### src/rtl/pll_domain_sequencer_if.sv
// Bundle of PLL supervision and per-domain reset/clock-enable signals.
// Optional macro LOCK_LOSS_COUNT_EN adds the lock_loss_count status field.
interface pll_domain_sequencer_if #(
  parameter int unsigned CHANNELS  = 4,
  parameter int unsigned DIV_WIDTH = 8
);
  logic                          pll_locked;
  logic                          pll_rst;
  logic [CHANNELS*DIV_WIDTH-1:0] div;
  logic [CHANNELS-1:0]           chan_reset;
  logic [CHANNELS-1:0]           ce;
  logic                          ready;
  logic [2:0]                    state;
  logic [7:0]                    retry_count;
`ifdef LOCK_LOSS_COUNT_EN
  logic [7:0]                    lock_loss_count;

  modport master (
    input  pll_locked, div,
    output pll_rst, chan_reset, ce, ready, state, retry_count, lock_loss_count
  );

  modport slave (
    output pll_locked, div,
    input  pll_rst, chan_reset, ce, ready, state, retry_count, lock_loss_count
  );
`else
  modport master (
    input  pll_locked, div,
    output pll_rst, chan_reset, ce, ready, state, retry_count
  );

  modport slave (
    output pll_locked, div,
    input  pll_rst, chan_reset, ce, ready, state, retry_count
  );
`endif
endinterface

### src/rtl/pll_domain_sequencer.sv
// PLL lock supervisor: retries the PLL on lock timeout, releases per-domain resets in
// staged order once lock is stable, and generates a divided clock-enable per channel.
// Optional macro LOCK_LOSS_COUNT_EN adds a saturating count of lock-loss events.
module pll_domain_sequencer #(
  parameter int unsigned CHANNELS       = 4,
  parameter int unsigned DIV_WIDTH      = 8,
  parameter int unsigned LOCK_STABLE    = 1024,
  parameter int unsigned STAGE_GAP      = 16,
  parameter int unsigned LOCK_TIMEOUT   = 65536,
  parameter int unsigned PLL_RST_CYCLES = 16
) (
  input logic                    clock,
  input logic                    reset,
  pll_domain_sequencer_if.master bus
);

  localparam int unsigned SeqLen = STAGE_GAP * CHANNELS;
  localparam int unsigned Max1   = (LOCK_TIMEOUT > LOCK_STABLE) ? LOCK_TIMEOUT : LOCK_STABLE;
  localparam int unsigned Max2   = (SeqLen > PLL_RST_CYCLES) ? SeqLen : PLL_RST_CYCLES;
  localparam int unsigned MaxCnt = (Max1 > Max2) ? Max1 : Max2;
  localparam int unsigned CntW   = $clog2(MaxCnt) + 1;

  localparam logic [CntW-1:0] TimeoutLast = CntW'(LOCK_TIMEOUT - 1);
  localparam logic [CntW-1:0] PllRstLast  = CntW'(PLL_RST_CYCLES - 1);
  localparam logic [CntW-1:0] StableLast  = CntW'(LOCK_STABLE - 1);
  localparam logic [CntW-1:0] SeqLast     = CntW'(SeqLen - 1);

  typedef enum logic [2:0] {
    StWaitLock = 3'd0,
    StStable   = 3'd1,
    StSeq      = 3'd2,
    StRun      = 3'd3,
    StPllRst   = 3'd4
  } state_e;

  state_e                              state_q, state_d;
  logic                                sync1_q, locked_s_q;
  logic [CntW-1:0]                     cnt_q, cnt_d;
  logic [7:0]                          retry_q, retry_d;
  logic [CHANNELS-1:0]                 chan_reset_q, chan_reset_d;
  logic                                ready_q, ready_d;
  logic [CHANNELS-1:0][DIV_WIDTH-1:0]  div_cnt_q, div_cnt_d;
  logic [CHANNELS-1:0]                 ce_q, ce_d;

  // Two-flop synchroniser for the asynchronous PLL lock input.
  always_ff @(posedge clock) begin
    if (reset) begin
      sync1_q    <= 1'b0;
      locked_s_q <= 1'b0;
    end else begin
      sync1_q    <= bus.pll_locked;
      locked_s_q <= sync1_q;
    end
  end

  // Supervisor and sequencer state registers.
  always_ff @(posedge clock) begin
    if (reset) begin
      state_q      <= StWaitLock;
      cnt_q        <= '0;
      retry_q      <= '0;
      chan_reset_q <= '1;
      ready_q      <= 1'b0;
      div_cnt_q    <= '0;
      ce_q         <= '0;
    end else begin
      state_q      <= state_d;
      cnt_q        <= cnt_d;
      retry_q      <= retry_d;
      chan_reset_q <= chan_reset_d;
      ready_q      <= ready_d;
      div_cnt_q    <= div_cnt_d;
      ce_q         <= ce_d;
    end
  end

  // Next-state logic; one shared counter serves as timer, stability and stage counter.
  always_comb begin
    state_d      = state_q;
    cnt_d        = cnt_q + 1'b1;
    retry_d      = retry_q;
    chan_reset_d = chan_reset_q;
    ready_d      = ready_q;
    unique case (state_q)
      StWaitLock: begin
        if (locked_s_q) begin
          state_d = StStable;
          cnt_d   = '0;
        end else if (cnt_q == TimeoutLast) begin
          state_d = StPllRst;
          cnt_d   = '0;
          if (retry_q != 8'hff) retry_d = retry_q + 8'd1;
        end
      end
      StPllRst: begin
        if (cnt_q == PllRstLast) begin
          state_d = StWaitLock;
          cnt_d   = '0;
        end
      end
      StStable: begin
        if (!locked_s_q) begin
          state_d = StWaitLock;
          cnt_d   = '0;
        end else if (cnt_q == StableLast) begin
          state_d = StSeq;
          cnt_d   = '0;
        end
      end
      StSeq, StRun: begin
        if (!locked_s_q) begin
          // All domains drop back into reset together.
          state_d      = StWaitLock;
          cnt_d        = '0;
          chan_reset_d = '1;
          ready_d      = 1'b0;
        end else if (state_q == StRun) begin
          cnt_d = '0;
        end else begin
          for (int unsigned k = 0; k < CHANNELS; k++) begin
            if (cnt_q == CntW'(STAGE_GAP * (k + 1) - 1)) chan_reset_d[k] = 1'b0;
          end
          if (cnt_q == SeqLast) begin
            state_d = StRun;
            ready_d = 1'b1;
          end
        end
      end
      default: begin
        state_d = StWaitLock;
        cnt_d   = '0;
      end
    endcase
  end

  // Per-channel divider; ce is suppressed on the edge a channel re-enters reset.
  always_comb begin
    div_cnt_d = '0;
    ce_d      = '0;
    for (int unsigned k = 0; k < CHANNELS; k++) begin
      if (!chan_reset_q[k]) begin
        if (div_cnt_q[k] == bus.div[k*DIV_WIDTH +: DIV_WIDTH]) begin
          div_cnt_d[k] = '0;
          ce_d[k]      = ~chan_reset_d[k];
        end else begin
          div_cnt_d[k] = div_cnt_q[k] + 1'b1;
        end
      end
    end
  end

`ifdef LOCK_LOSS_COUNT_EN
  logic [7:0] loss_q;
  logic       loss_event;

  assign loss_event = !locked_s_q &&
                      (state_q == StStable || state_q == StSeq || state_q == StRun);

  // Saturating count of lock losses after lock was first seen.
  always_ff @(posedge clock) begin
    if (reset) begin
      loss_q <= '0;
    end else if (loss_event && loss_q != 8'hff) begin
      loss_q <= loss_q + 8'd1;
    end
  end

  assign bus.lock_loss_count = loss_q;
`endif

  assign bus.pll_rst     = (state_q == StPllRst);
  assign bus.chan_reset  = chan_reset_q;
  assign bus.ce          = ce_q;
  assign bus.ready       = ready_q;
  assign bus.state       = state_q;
  assign bus.retry_count = retry_q;

endmodule

### src/flat_wrapper.sv
// flat-port wrapper written by rule: the top's interface ports become plain ports
module pll_domain_sequencer_flat 
#(
  parameter int unsigned CHANNELS       = 4,
  parameter int unsigned DIV_WIDTH      = 8,
  parameter int unsigned LOCK_STABLE    = 1024,
  parameter int unsigned STAGE_GAP      = 16,
  parameter int unsigned LOCK_TIMEOUT   = 65536,
  parameter int unsigned PLL_RST_CYCLES = 16
)
  (clock, reset, bus_pll_locked, bus_div, bus_pll_rst, bus_chan_reset, bus_ce, bus_ready, bus_state, bus_retry_count);
  pll_domain_sequencer_if #(.CHANNELS(CHANNELS), .DIV_WIDTH(DIV_WIDTH)) bus_i ();
  input logic clock;
  input logic reset;
  input wire logic [$bits(bus_i.pll_locked)-1:0] bus_pll_locked;
  input wire logic [$bits(bus_i.div)-1:0] bus_div;
  output wire logic [$bits(bus_i.pll_rst)-1:0] bus_pll_rst;
  output wire logic [$bits(bus_i.chan_reset)-1:0] bus_chan_reset;
  output wire logic [$bits(bus_i.ce)-1:0] bus_ce;
  output wire logic [$bits(bus_i.ready)-1:0] bus_ready;
  output wire logic [$bits(bus_i.state)-1:0] bus_state;
  output wire logic [$bits(bus_i.retry_count)-1:0] bus_retry_count;
  assign bus_i.pll_locked = bus_pll_locked;
  assign bus_i.div = bus_div;
  assign bus_pll_rst = bus_i.pll_rst;
  assign bus_chan_reset = bus_i.chan_reset;
  assign bus_ce = bus_i.ce;
  assign bus_ready = bus_i.ready;
  assign bus_state = bus_i.state;
  assign bus_retry_count = bus_i.retry_count;
  pll_domain_sequencer #(.CHANNELS(CHANNELS), .DIV_WIDTH(DIV_WIDTH), .LOCK_STABLE(LOCK_STABLE), .STAGE_GAP(STAGE_GAP), .LOCK_TIMEOUT(LOCK_TIMEOUT), .PLL_RST_CYCLES(PLL_RST_CYCLES)) u_core (.clock(clock), .reset(reset), .bus(bus_i));
endmodule
### config.mk
export PLATFORM = ihp-sg13g2
export DESIGN_NAME = pll_domain_sequencer_flat
export DESIGN_NICKNAME = d
export VERILOG_FILES = /design/src/rtl/pll_domain_sequencer_if.sv /design/src/rtl/pll_domain_sequencer.sv /design/src/flat_wrapper.sv
export SDC_FILE = /design/constraint.sdc
export NUM_CORES = 1
export LEC_CHECK = 0
export ABC_AREA = 1
export BUFFER_PORTS_ARGS = -buffer_cell sg13g2_buf_2
export CAP_MARGIN = 20
export CORE_ASPECT_RATIO = 0.6
export CORE_UTILIZATION = 62
export CTS_CLUSTER_SIZE = 4
export DETAILED_ROUTE_END_ITERATION = 10
export PLACE_DENSITY = 0.94
export SYNTH_ARGS = -nofsm -noshare
export SYNTH_HDL_FRONTEND = slang
export SYNTH_SLANG_ARGS = --single-unit
### constraint.sdc
create_clock -name clock -period 5.4 [get_ports clock]
set_clock_uncertainty 0.05 [all_clocks]
set_input_delay 1.08 -clock clock [delete_from_list [all_inputs] [get_ports clock]]
set_output_delay 1.08 -clock clock [all_outputs]
set_load 0.03 [all_outputs]
### ihp-sg13g2_excerpts/config.mk
# From ihp-sg13g2/config.mk (excerpt)
# The design's config.mk overrides what is set with ?=.
export DONT_USE_CELLS += \
sg13g2_lgcp_1 \
sg13g2_sighold \
sg13g2_slgcp_1 \
sg13g2_dfrbp_2
export IO_PLACER_V ?= Metal2
export IO_PLACER_H ?= Metal3
export MIN_ROUTING_LAYER    ?= Metal2
export MAX_ROUTING_LAYER    ?= Metal5
### ihp-sg13g2_excerpts/tech.lef
# From ihp-sg13g2/lef/sg13g2_tech.lef (excerpt)
LAYER Metal2
  TYPE ROUTING ;
  DIRECTION VERTICAL ;
  PITCH 0.48 ;
  WIDTH 0.20 ;
END Metal2
LAYER Metal3
  TYPE ROUTING ;
  DIRECTION HORIZONTAL ;
  PITCH 0.42 ;
  WIDTH 0.20 ;
END Metal3
LAYER Metal4
  TYPE ROUTING ;
  DIRECTION VERTICAL ;
  PITCH 0.48 ;
  WIDTH 0.20 ;
END Metal4
LAYER Metal5
  TYPE ROUTING ;
  DIRECTION HORIZONTAL ;
  PITCH 0.42 ;
  WIDTH 0.20 ;
END Metal5
# From ihp-sg13g2/lef/sg13g2_stdcell.lef (excerpt)
SITE CoreSite
  CLASS CORE ;
  SIZE 0.48 BY 3.78 ;
END CoreSite
### ihp-sg13g2_excerpts/setRC.tcl
# From ihp-sg13g2/setRC.tcl (excerpt)
# Resistance in kohm and capacitance in pF, per um of wire. Final timing uses extracted values instead.
set_layer_rc -layer Metal2 -resistance 2.53519E-03 -capacitance 1.69121E-04
set_layer_rc -layer Metal3 -resistance 1.54329E-03 -capacitance 1.82832E-04
set_layer_rc -layer Metal4 -resistance 6.31424E-04 -capacitance 1.66454E-04
set_layer_rc -layer Metal5 -resistance 6.84051E-04 -capacitance 8.57431E-05
set_wire_rc -signal -resistance 2.07259E-03 -capacitance 1.73072E-04
set_wire_rc -clock -resistance 2.48603E-03 -capacitance 1.44812E-04
### ihp-sg13g2_excerpts/cells.lib
/* Parts of the Liberty data used for synthesis and timing (excerpt, values as in the source).
   Cells: for some kinds of gate, the type with the most total area after synthesis of run 1. It
   also covers part of the worst setup path after synthesis of run 1. Delay tables are given for
   some arcs of that path, cut to the rows and columns near its slews and loads. Where several
   tables fit an arc's edges, the slowest sets its delay; tables that set no delay on this path are
   left out. Further tables are examples, with their first few index points only. Everything else is
   left out. */
/* ihp-sg13g2/lib/sg13g2_stdcell_typ_1p20V_25C.lib */
library (sg13g2_stdcell_typ_1p20V_25C) {
  delay_model : table_lookup;
  capacitive_load_unit (1,pf);
  leakage_power_unit : "1pW";
  time_unit : "1ns";
  voltage_unit : "1V";
  input_threshold_pct_fall : 50;
  input_threshold_pct_rise : 50;
  nom_temperature : 25;
  nom_voltage : 1.2;
  output_threshold_pct_fall : 50;
  output_threshold_pct_rise : 50;
  slew_lower_threshold_pct_fall : 20;
  slew_lower_threshold_pct_rise : 20;
  slew_upper_threshold_pct_fall : 80;
  slew_upper_threshold_pct_rise : 80;
  operating_conditions (sg13g2_stdcell_typ_1p20V_25C) {
    process : 1;
    temperature : 25;
    voltage : 1.2;
  }
  lu_table_template (TIMING_DELAY_7x7ds1) {
    variable_1 : input_net_transition;
    variable_2 : total_output_net_capacitance;
  }
  power_lut_template (passive_POWER_7x1ds1) {
    variable_1 : input_transition_time;
  }
  cell (sg13g2_buf_1) {
    area : 7.2576;
    pin (X) {
      direction : "output";
      function : "A";
      timing () {
        related_pin : "A";
        timing_sense : positive_unate;
        timing_type : combinational;
        cell_rise (TIMING_DELAY_7x7ds1) {
          index_1 ("0.0186, 0.0966, 0.174");
          index_2 ("0.001, 0.0234, 0.039");
          values ( \
            "0.0497009, 0.115315, 0.158891", \
            "0.0829743, 0.149228, 0.192875", \
            "0.103788, 0.170779, 0.214343" \
          );
        }
      }
    }
    pin (A) {
      direction : "input";
      capacitance : 0.00226339;
      rise_capacitance : 0.00229273;
      fall_capacitance : 0.00223405;
    }
  }
  cell (sg13g2_dfrbpq_1) {
    area : 48.9888;
    cell_leakage_power : 510.516;
    pin (Q) {
      direction : "output";
      function : "IQ";
    }
    pin (CLK) {
      direction : "input";
      capacitance : 0.00276968;
      rise_capacitance : 0.00296935;
      fall_capacitance : 0.00253673;
      internal_power () {
        rise_power (passive_POWER_7x1ds1) {
          index_1 ("0.0186, 0.0966, 0.174");
          values ( \
            "0.0110468, 0.0106605, 0.0106869" \
          );
        }
      }
    }
    pin (D) {
      direction : "input";
      capacitance : 0.00141962;
      rise_capacitance : 0.00140953;
      fall_capacitance : 0.00142972;
    }
    pin (RESET_B) {
      direction : "input";
      capacitance : 0.00508666;
      rise_capacitance : 0.00509659;
      fall_capacitance : 0.00507838;
    }
    ff (IQ,IQN) {
      clear : "RESET_B'";
      clocked_on : "CLK";
      next_state : "D";
    }
  }
  cell (sg13g2_nand2_1) {
    area : 7.2576;
    cell_leakage_power : 81.2456;
    pin (Y) {
      direction : "output";
      function : "!(A*B)";
    }
    pin (A) {
      direction : "input";
      capacitance : 0.00288593;
      rise_capacitance : 0.00292764;
      fall_capacitance : 0.00284422;
    }
    pin (B) {
      direction : "input";
      capacitance : 0.00297812;
      rise_capacitance : 0.00309603;
      fall_capacitance : 0.0028602;
    }
  }
  cell (sg13g2_nand4_1) {
    area : 10.8864;
    pin (Y) {
      direction : "output";
      function : "!(A*B*C*D)";
      timing () {
        related_pin : "A";
        timing_sense : negative_unate;
        timing_type : combinational;
        cell_fall (TIMING_DELAY_7x7ds1) {
          index_1 ("0.0966, 0.174");
          index_2 ("0.001, 0.0234");
          values ( \
            "0.0832838, 0.269501", \
            "0.101703, 0.302745" \
          );
        }
      }
    }
    pin (A) {
      direction : "input";
      capacitance : 0.00287103;
      rise_capacitance : 0.00290247;
      fall_capacitance : 0.00283958;
    }
    pin (B) {
      direction : "input";
      capacitance : 0.00301034;
      rise_capacitance : 0.00310698;
      fall_capacitance : 0.00291369;
    }
    pin (C) {
      direction : "input";
      capacitance : 0.00302907;
      rise_capacitance : 0.00313842;
      fall_capacitance : 0.00291972;
    }
    pin (D) {
      direction : "input";
      capacitance : 0.00299934;
      rise_capacitance : 0.00312127;
      fall_capacitance : 0.00287742;
    }
  }
  cell (sg13g2_nor2_1) {
    area : 7.2576;
    cell_leakage_power : 82.9235;
    pin (Y) {
      direction : "output";
      function : "!(A+B)";
    }
    pin (A) {
      direction : "input";
      capacitance : 0.00304068;
      rise_capacitance : 0.00301218;
      fall_capacitance : 0.00306918;
    }
    pin (B) {
      direction : "input";
      capacitance : 0.00291906;
      rise_capacitance : 0.00299277;
      fall_capacitance : 0.00284534;
    }
  }
  cell (sg13g2_nor3_1) {
    area : 9.072;
    pin (Y) {
      direction : "output";
      function : "!(A+B+C)";
      timing () {
        related_pin : "C";
        timing_sense : negative_unate;
        timing_type : combinational;
        cell_fall (TIMING_DELAY_7x7ds1) {
          index_1 ("0.0966, 0.174");
          index_2 ("0.001, 0.0234");
          values ( \
            "0.0474234, 0.119443", \
            "0.0598103, 0.153787" \
          );
        }
      }
    }
    pin (A) {
      direction : "input";
      capacitance : 0.00301098;
      rise_capacitance : 0.00297013;
      fall_capacitance : 0.00305182;
    }
    pin (B) {
      direction : "input";
      capacitance : 0.00302226;
      rise_capacitance : 0.00301265;
      fall_capacitance : 0.00303188;
    }
    pin (C) {
      direction : "input";
      capacitance : 0.00289876;
      rise_capacitance : 0.00297618;
      fall_capacitance : 0.00282134;
    }
  }
  cell (sg13g2_xor2_1) {
    area : 14.5152;
    pin (X) {
      direction : "output";
      function : "(A^B)";
      timing () {
        related_pin : "B";
        timing_sense : positive_unate;
        timing_type : combinational;
        when : "!A";
        cell_fall (TIMING_DELAY_7x7ds1) {
          index_1 ("0.0186, 0.0966");
          index_2 ("0.001, 0.0234");
          values ( \
            "0.0809645, 0.141876", \
            "0.112178, 0.174534" \
          );
        }
      }
    }
    pin (A) {
      direction : "input";
      capacitance : 0.00574527;
      rise_capacitance : 0.00581365;
      fall_capacitance : 0.00567688;
    }
    pin (B) {
      direction : "input";
      capacitance : 0.00513561;
      rise_capacitance : 0.00521677;
      fall_capacitance : 0.00505445;
    }
  }
}
* After elaboration in Yosys (flattened, before gate mapping)
Cells that the tools add are included.
Storage, ports and cells: register bits after elaboration 71, output and inout bits 21, logic and storage cells 92
Cells by class: add/sub/neg operators 6, equal/unequal tests 22, mux-type cells 27, bitwise logic cells 9, reduce and logical (&&, ||, !) cells 13
Operator list (number):
- $mux W17 | 7
- $pmux W17 S4 | 1
- $add A8 B1 Y8 const B | 5
- $eq A17 B6 Y1 const B | 2
- $eq A8 B8 Y1 | 4
- $mux W3 | 8
- $reduce_or A3 Y1 | 8
- $add A17 B1 Y17 const B | 1
- $eq A17 B10 Y1 const B | 1
- $eq A17 B16 Y1 const B | 1
- $eq A17 B4 Y1 const B | 1
- $eq A17 B5 Y1 const B | 1
- $mux W4 | 3
- $pmux W3 S4 | 1
- $ne A3 B3 Y1 const B | 3
- $not A1 Y1 | 9
- $ne A8 B8 Y1 const B | 1
- $mux W1 | 7
- $eq A3 B2 Y1 const B | 2
- $reduce_and A5 Y1 | 1
- $ne A2 B2 Y1 const B | 2
- $reduce_and A4 Y1 | 1
- $eq A3 B1 Y1 const B | 1
- $eq A3 B3 Y1 const B | 1
- other kinds (5) | 5

* Logic depth before layout (Yosys ltp)
Gate-level depths: netlist of run 1.
depth after elaboration 6, gate-level depth with buffers 14, mapped depth without buffers 14

* Worst setup path after synthesis of run 1
No wires, ideal clock.
kind input to register, start point in bus_div[0], end point reg u_core.div_cnt_q[1] in the netlist's numbering, library setup time 0.122 ns, arrival time 1.676 ns, data required time 5.228 ns, path slack 3.553 ns, stages on the path 6, path buffers 1, path through xor2_1 nor4_1 nand4_1 nand3b_1 buf_1 nor3_1
Between the ends: longest elaborated chain between the ends 2
Ends and longest elaborated chain:
- start, declared | line flat_wrapper.sv:16 | input wire logic [$bits(bus_i.div)-1:0] bus_div;
- $eq A8 B8 Y1 | line pll_domain_sequencer.sv:142 | if (div_cnt_q[k] == bus.div[k*DIV_WIDTH +: DIV_WIDTH]) begin
- $reduce_or A3 Y1 (no source line)
- end signal, assigned | line pll_domain_sequencer.sv:72 | div_cnt_q <= div_cnt_d;
- end, declared | line pll_domain_sequencer.sv:42 | logic [CHANNELS-1:0][DIV_WIDTH-1:0] div_cnt_q, div_cnt_d;
Every way passes these cells. A chain may end at the register's enable or synchronous reset.

* Worst setup path in the final report of run 1
start point reg u_core.cnt_q[0], end point reg u_core.retry_q[3], in the netlist u_core.bus.retry_count[3]
Between the ends: longest elaborated chain between the ends 2
Ends and longest elaborated chain:
- start, declared | line pll_domain_sequencer.sv:38 | logic [CntW-1:0] cnt_q, cnt_d;
- start signal, assigned | line pll_domain_sequencer.sv:68 | cnt_q <= cnt_d;
- $eq A17 B16 Y1 | line pll_domain_sequencer.sv:89 | end else if (cnt_q == TimeoutLast) begin
- $reduce_and A4 Y1 (no source line)
- end signal, assigned | line pll_domain_sequencer.sv:69 | retry_q <= retry_d;
- end, declared | line pll_domain_sequencer.sv:39 | logic [7:0] retry_q, retry_d;
Every way passes these cells.

* The excerpt's cells in the synthesized netlist of run 1
Cells by type:
- dfrbpq_1 | number 71, area of all instances 3478.2 um^2
- nand2_1 | number 62, area of all instances 450.0 um^2
- nor2_1 | number 62, area of all instances 450.0 um^2
- nor3_1 | number 47, area of all instances 426.4 um^2
- xor2_1 | number 25, area of all instances 362.9 um^2
- nand4_1 | number 7, area of all instances 76.2 um^2
- buf_1 | number 6, area of all instances 43.5 um^2
- other types (18) | number 148, area of all instances 1288.2 um^2
- total | number 428, area of all instances 6575.4 um^2

* Worst setup path after synthesis of run 1, arc by arc
No wires, ideal clock.
Launch: kind input to register, input arrival 1.0800 ns
Arcs:
- xor2_1 | arc B->X, transitions fall->fall, input slew 0.0000 ns, fanout 1, load capacitance 0.0030 pF, cell delay 0.0790 ns, output arrival 1.1590 ns
- nor4_1 | arc A->Y, transitions fall->rise, input slew 0.0441 ns, fanout 1, load capacitance 0.0029 pF, cell delay 0.1468 ns, output arrival 1.3058 ns
- nand4_1 | arc A->Y, transitions rise->fall, input slew 0.1136 ns, fanout 2, load capacitance 0.0056 pF, cell delay 0.1263 ns, output arrival 1.4321 ns
- nand3b_1 | arc B->Y, transitions fall->rise, input slew 0.1111 ns, fanout 1, load capacitance 0.0023 pF, cell delay 0.0647 ns, output arrival 1.4968 ns
- buf_1 | arc A->X, transitions rise->rise, input slew 0.0464 ns, fanout 8, load capacitance 0.0238 pF, cell delay 0.1285 ns, output arrival 1.6253 ns
- nor3_1 | arc C->Y, transitions rise->fall, input slew 0.1054 ns, fanout 1, load capacitance 0.0014 pF, cell delay 0.0503 ns, output arrival 1.6756 ns
At the end point: arrival time 1.6756 ns, data required time 5.2282 ns, path slack 3.5526 ns

==> run metrics, run 1 <==
Syn Area/Cell 15.4 sq um; DRC viols 0; CP Cell Sequence nand2_2, nor3_2, nand4_1, nor3_2, nand4_1, nor3_2, nand4_1, nor2b_2, buf_1, nand2_2, a21oi_1; placed inst area 7550 sq um; Clk Latency, worst-skew pair 0.33 ns; post-route setup TNS 0 ns; CTS H-tree lvls 4; Reg clk slew, reported paths 0.03 ns; fin cells 577; top_reg_cell synth dfrbpq_1; biggest area consumer among synthesized cells dfrbpq_1; outcome finished with violations; design area 7990 sq um; Rel. slew slack 85.4%; row count 20; io pins 56; Final Critical Period 2.29 ns; worst endpoint required time 5.55 ns; CP peak stage delay 0.27 ns; chip width 168 um; Root Buffer buf_4; final WL 12.1 mm; wire length of the first global-routing pass 19.4 mm; crit path max-delay cell type nand4_1; post-CTS setup buffers 0; Design Power 1240 uW; flops & latches, synth 71; number of buffers and inverters on the critical path 1; hold buffers post-CTS 0; Avg Vias per Cell 5.39; first-pass iteration count of the detailed router 4; Metal4 routed WL 572 um; vias in the first global route 3130; clk sinks 71; CTS tree done; Crit. End Element register; max-fanout violation count 1; crit path kind reg -> reg; port bufs 55; Fmax 436 MHz; largest fanout on the critical path 6; Syn. warnings 1; n_taps 0; clock buffer depth 2; Synth cell types 25; area share of the leading cell type in the synthesized netlist 52.9%; family with the most delay on the worst path simple AND/OR/NAND/NOR gates; GP Congestion 0.522; DRT Metal2 WL 6.44 mm; Avg WL per Cell 20.9 um; register area share after synthesis 52.9%; commonest non-fill, non-tap cells in the layout dfrbpq_1, tiehi, inv_1; VDD IR max 2.59 mV; Num CTS Buffers 17; Antenna Nets Post-Route 0; Initial Utilization 65.7%; final net count 605; RSZ-0062 raised after global routing no; Tot GR Track Use 9.06%; fill count 402; Pleak 0.175 uW; die height 115 um; largest net degree at the start of global routing 17; post-CTS sizing 0; Final setup violation count 0; crit share post-route 42.5%; core area 10000 sq um; DR iter-0 viols 165; Max-Cap Viols 0; die area 19300 sq um; Min-Delay Path Class reg -> reg; HPWL after DPL 9.51 mm; dpl cells 551; Hold Fails Final Rpt 0; antenna fix cells 0; Via Count 3108; power density over the cells 155 nW/um^2; failing checks fanout limit; layout cell share with drive strength beyond 1 13.7%; total grt overflow 0; Synth Instances 428; antenna violations before repair 0; fin. max-slew vios 0; wire length on Metal3 5.04 mm; Layout Area Growth over Synthesis 21.6%; CP arrival 2.44 ns; CP Launch Type register; Netlist Area Pre-Place 6580 sq um; Worst Max-Slew Pin Slew 0.366 ns; ranking of synthesized cells by area dfrbpq_1, nand2_1, nor2_1
==> metrics by stage <==
stage	hold slack (ns)	util [%]	worst slack (ns)
3_3_place_gp	0.203	75.4	3.26
5_1_grt	0.246	79.8	2.91
2_1_floorplan	0.196	-	3.55
4_1_cts	0.222	79.8	3.15
6_report	0.225	79.8	3.11
3_5_place_dp	0.208	75.4	3.16
==> final cells by class <==
| class | count | area [sq um] | area share (%) |
|---|---|---|---|
| clock buffers | 17 | 392 | 4.90 |
| repair buffers | 60 | 535 | 6.70 |
| inverters | 60 | 327 | 4.09 |
| multi-input cells | 289 | 2700 | 33.7 |
| flip-flops and latches | 71 | 3480 | 43.5 |
| tie cells | 71 | 515 | 6.45 |
| clock inverters | 9 | 49.0 | 0.613 |
==> synth_stat cells, types with 3 or more instances <==
library cell and n:
nand3b_1 6, nand2b_1 8, inv_1 60, nor4_1 10, nand3_1 5, nand4_1 7, buf_1 6, nand2_2 3
xnor2_1 12, a21oi_1 18, o21ai_1 6, nor3_1 47, dfrbpq_1 71, xor2_1 25, nor2_1 62, and2_1 4
nor2b_1 7, nor3_2 3, nand2_1 62
==> where the power goes <==
part / internal [uW] / switching, uW / total (uW)
sequential: 727 / 10.8 / 738
clock: 228 / 139 / 367
combinational: 49.5 / 85.3 / 135
total: 1000 / 235 / 1240
==> flip-flops by register name (all words and copies together), names as in the netlist <==
register,count
u_core.bus.state,3
u_core.bus.ce,4
u_core.bus.chan_reset,4
u_core.bus.ready,1
u_core.locked_s_q,1
u_core.sync1_q,1
u_core.cnt_q,17
u_core.bus.retry_count,8
u_core.div_cnt_q,32
==> final timing paths <==
| check | startpoint | endpoint | slack (ns) | depth (start not counted) |
|---|---|---|---|---|
| min | u_core.sync1_q | u_core.locked_s_q | 0.23 | 1 |
| max | u_core.cnt_q[0] | u_core.bus.retry_count[3] | 3.11 | 11 |
| max reg2reg | u_core.cnt_q[0] | u_core.bus.retry_count[3] | 3.11 | 11 |
| min reg2reg | u_core.sync1_q | u_core.locked_s_q | 0.23 | 1 |
==> kinds of logic (layout without fill, tap and decap cells) <==
| logic type | after synthesis | in the layout | synth area share [%] |
|---|---|---|---|
| and+or+nand+nor | 226 | 226 | 29.1 |
| DFF | 71 | 71 | 52.9 |
| buffers and inverters | 67 | 146 | 5.99 |
| xor gates and xnor gates | 37 | 37 | 8.17 |
| AOI/OAI and AO/OA | 26 | 26 | 3.73 |
| other | 1 | 71 | 0.110 |
==> routing by layer <==
metal	GRT usage (%)	vias to the layer above	part of all wire, %
Metal1	-	1642	-
Metal2	24.4	1340	53
Metal3	13.5	124	42
Metal4	0	2	4.7
Metal5	0	-	0.0083
Power figures use the tool's default switching activity.
==> inputs of run 2 (changes only) <==
- CORE_UTILIZATION: 62 -> 52
- PLACE_DENSITY: 0.94 -> 0.84
- clock period: 5.4 -> 2.11 ns (I/O delays scaled with it)
==> run 2 against run 1 <==
  * The flow still finishes with violations (fanout limit)
  * Combinational power grew to 2.5 times the previous value
  * First-iteration DRC count shrank 16%
  * Clock power grew to 4.4 times the previous value
  * Worst setup slack lost 2.9 ns
  * Total power grew to 3.1 times the previous value
  * Wire length shrank 3.8%
  * Non-clock buffer count grew 6
  * Final cell count grew 1.0%
==> run metrics, run 2 (same netlist as run 1, synthesis figures left out) <==
Pleak 0.279 uW (+60%); io pins 56 (unchanged); crit share post-route 89.9% (+47 points); CP Launch Type register; failing checks fanout limit; clock buffer depth 2 (unchanged); largest fanout on the critical path 6 (unchanged); die height 122 um (+6.4%); layout cell share with drive strength beyond 1 13.9% (+0.20 points); DR iter-0 viols 138 (-16%); Avg Vias per Cell 5.16 (-4.2%); n_taps 0 (unchanged); crit path kind reg -> reg; max reg flops 32 (unchanged); VDD IR max 10.4 mV (+300%); R2R Setup Slk 0.21 ns (-2.89 ns); GP Congestion 0.507 (-3.0%); Metal4 routed WL 111 um (-81%); HPWL after DPL 8.91 mm (-6.3%); crit path max-delay cell type dfrbpq_1; max-fanout violation count 1 (unchanged); CP Cell Sequence nand2_2, nor3_2, nand4_1, nor3_2, nand4_1, nor3_2, nand4_1, buf_2, nor2b_2, buf_2, nand2_1, a21oi_1; Reg clk slew, reported paths 0.03 ns (about the same); Layout Area Growth over Synthesis 27.7%; Most flops, register u_core.div_cnt_q; clk sinks 71 (unchanged); Clk Latency, worst-skew pair 0.30 ns (-0.03 ns); Rel. slew slack 84.9% (-0.47 points); commonest non-fill, non-tap cells in the layout dfrbpq_1, tiehi, inv_1; Final Critical Period 1.90 ns (-0.397 ns); Root Buffer buf_8; core area 12000 sq um (+20%); Max-Cap Viols 0 (unchanged); largest net degree at the start of global routing 17 (unchanged); Worst Max-Slew Pin Slew 0.378 ns (+0.0118 ns); first-pass iteration count of the detailed router 4 (unchanged); Avg WL per Cell 19.9 um (-4.8%); Num CTS Buffers 17 (unchanged); Antenna Nets Post-Route 0 (unchanged); Initial Utilization 54.7% (-11 points); final WL 11.6 mm (-3.8%); worst hold slack 0.223 ns (-0.00269 ns); wire length of the first global-routing pass 18.9 mm (-2.7%); Hold Path Depth 2 (+1); total grt overflow 0 (unchanged); vias in the first global route 3136 (+0.19%); row count 22 (+10%); post-route setup TNS 0 ns (unchanged); Min-Delay Path Class in -> reg; Hold Fails Final Rpt 0 (unchanged); DRC viols 0 (unchanged); CTS tree done; outcome finished with violations; Tot GR Track Use 7.53% (-1.5 points); Crit path depth 12 (+1); final net count 611 (+0.99%); RSZ-0062 raised after global routing no; family with the most delay on the worst path simple AND/OR/NAND/NOR gates; wire length on Metal3 5.21 mm (+3.4%); CP peak stage delay 0.20 ns (-0.07 ns); Fmax 527 MHz (+21%); antenna fix cells 0 (unchanged); DRT Metal2 WL 6.27 mm (-2.7%); CTS H-tree lvls 4 (unchanged); port bufs 55 (unchanged); CP arrival 2.02 ns (-0.42 ns); R2R depth 12 (+1); chip width 180 um (+7.3%); power density over the cells 458 nW/um^2 (+200%); Via Count 3008 (-3.2%); capturing point of the worst reg2reg path u_core.bus.retry_count[4]; Final setup violation count 0 (unchanged); antenna violations before repair 0 (unchanged); min-delay src bus_pll_locked; number of buffers and inverters on the critical path 2 (+1); Top Metal Used Metal4; fin. max-slew vios 0 (unchanged); Hold EP u_core.sync1_q; Crit. End Element register; reg-to-reg startpoint u_core.cnt_q[0]; die area 22000 sq um (+14%); worst endpoint required time 2.24 ns (-3.31 ns); Design Power 3850 uW (+210%)
[run 2: changes by cell type in the layout (fill, tap and decap cells not counted), sizes merged]
cell and change:
buf +6
[run 2: cell type report]
type	count	area, sq um
repair buffers	66	582
clock buffers	17	749
inverters	60	327
tie cells	71	515
fillers	551	3620
clock inverters	9	49.0
flip-flops and latches	71	3480
multi-input cells	289	2700
[run 2: worst max path at each step]
stage                                 to       startpoint  slack [ns]
4_1_cts        u_core.bus.retry_count[4]  u_core.cnt_q[0]        0.09
3_5_place_dp   u_core.bus.retry_count[4]  u_core.cnt_q[0]        0.16
6_report       u_core.bus.retry_count[4]  u_core.cnt_q[0]        0.21
3_3_place_gp   u_core.bus.retry_count[6]  u_core.cnt_q[0]        0.26
2_1_floorplan  u_core.bus.retry_count[0]  u_core.cnt_q[0]        0.38
5_1_grt        u_core.bus.retry_count[4]  u_core.cnt_q[0]        0.04
[run 2: power by group]
group | internal, uW | switching [uW] | total [uW]
Clock | 1150 | 470 | 1620
Combinational | 127 | 216 | 343
Sequential | 1860 | 26.6 | 1890
[run 2: metal layers]
| metal | global-route usage (%) | vias up |
|---|---|---|
| Metal5 | 0 | - |
| Metal4 | 0 | 0 |
| Metal3 | 12.2 | 32 |
| Metal2 | 18.9 | 1322 |
| Metal1 | - | 1654 |
[run 2: what timing repair did]
action	4_1_cts	5_1_grt
endpoints found under the setup margin	0	6
hold buffers	0	0
setup buffers	0	4
gates resized for setup	0	1
[run 2: per-stage QoR]
step	worst slack [ns]	util [%]	instances	cell area [sq um]
after floorplan	0.381	-	498	7080
after global placement	0.262	63.0	553	7570
after detailed placement	0.160	63.0	553	7570
after CTS	0.0943	69.6	579	8360
after global routing	0.0378	69.9	583	8400
final	0.214	69.9	583	8400
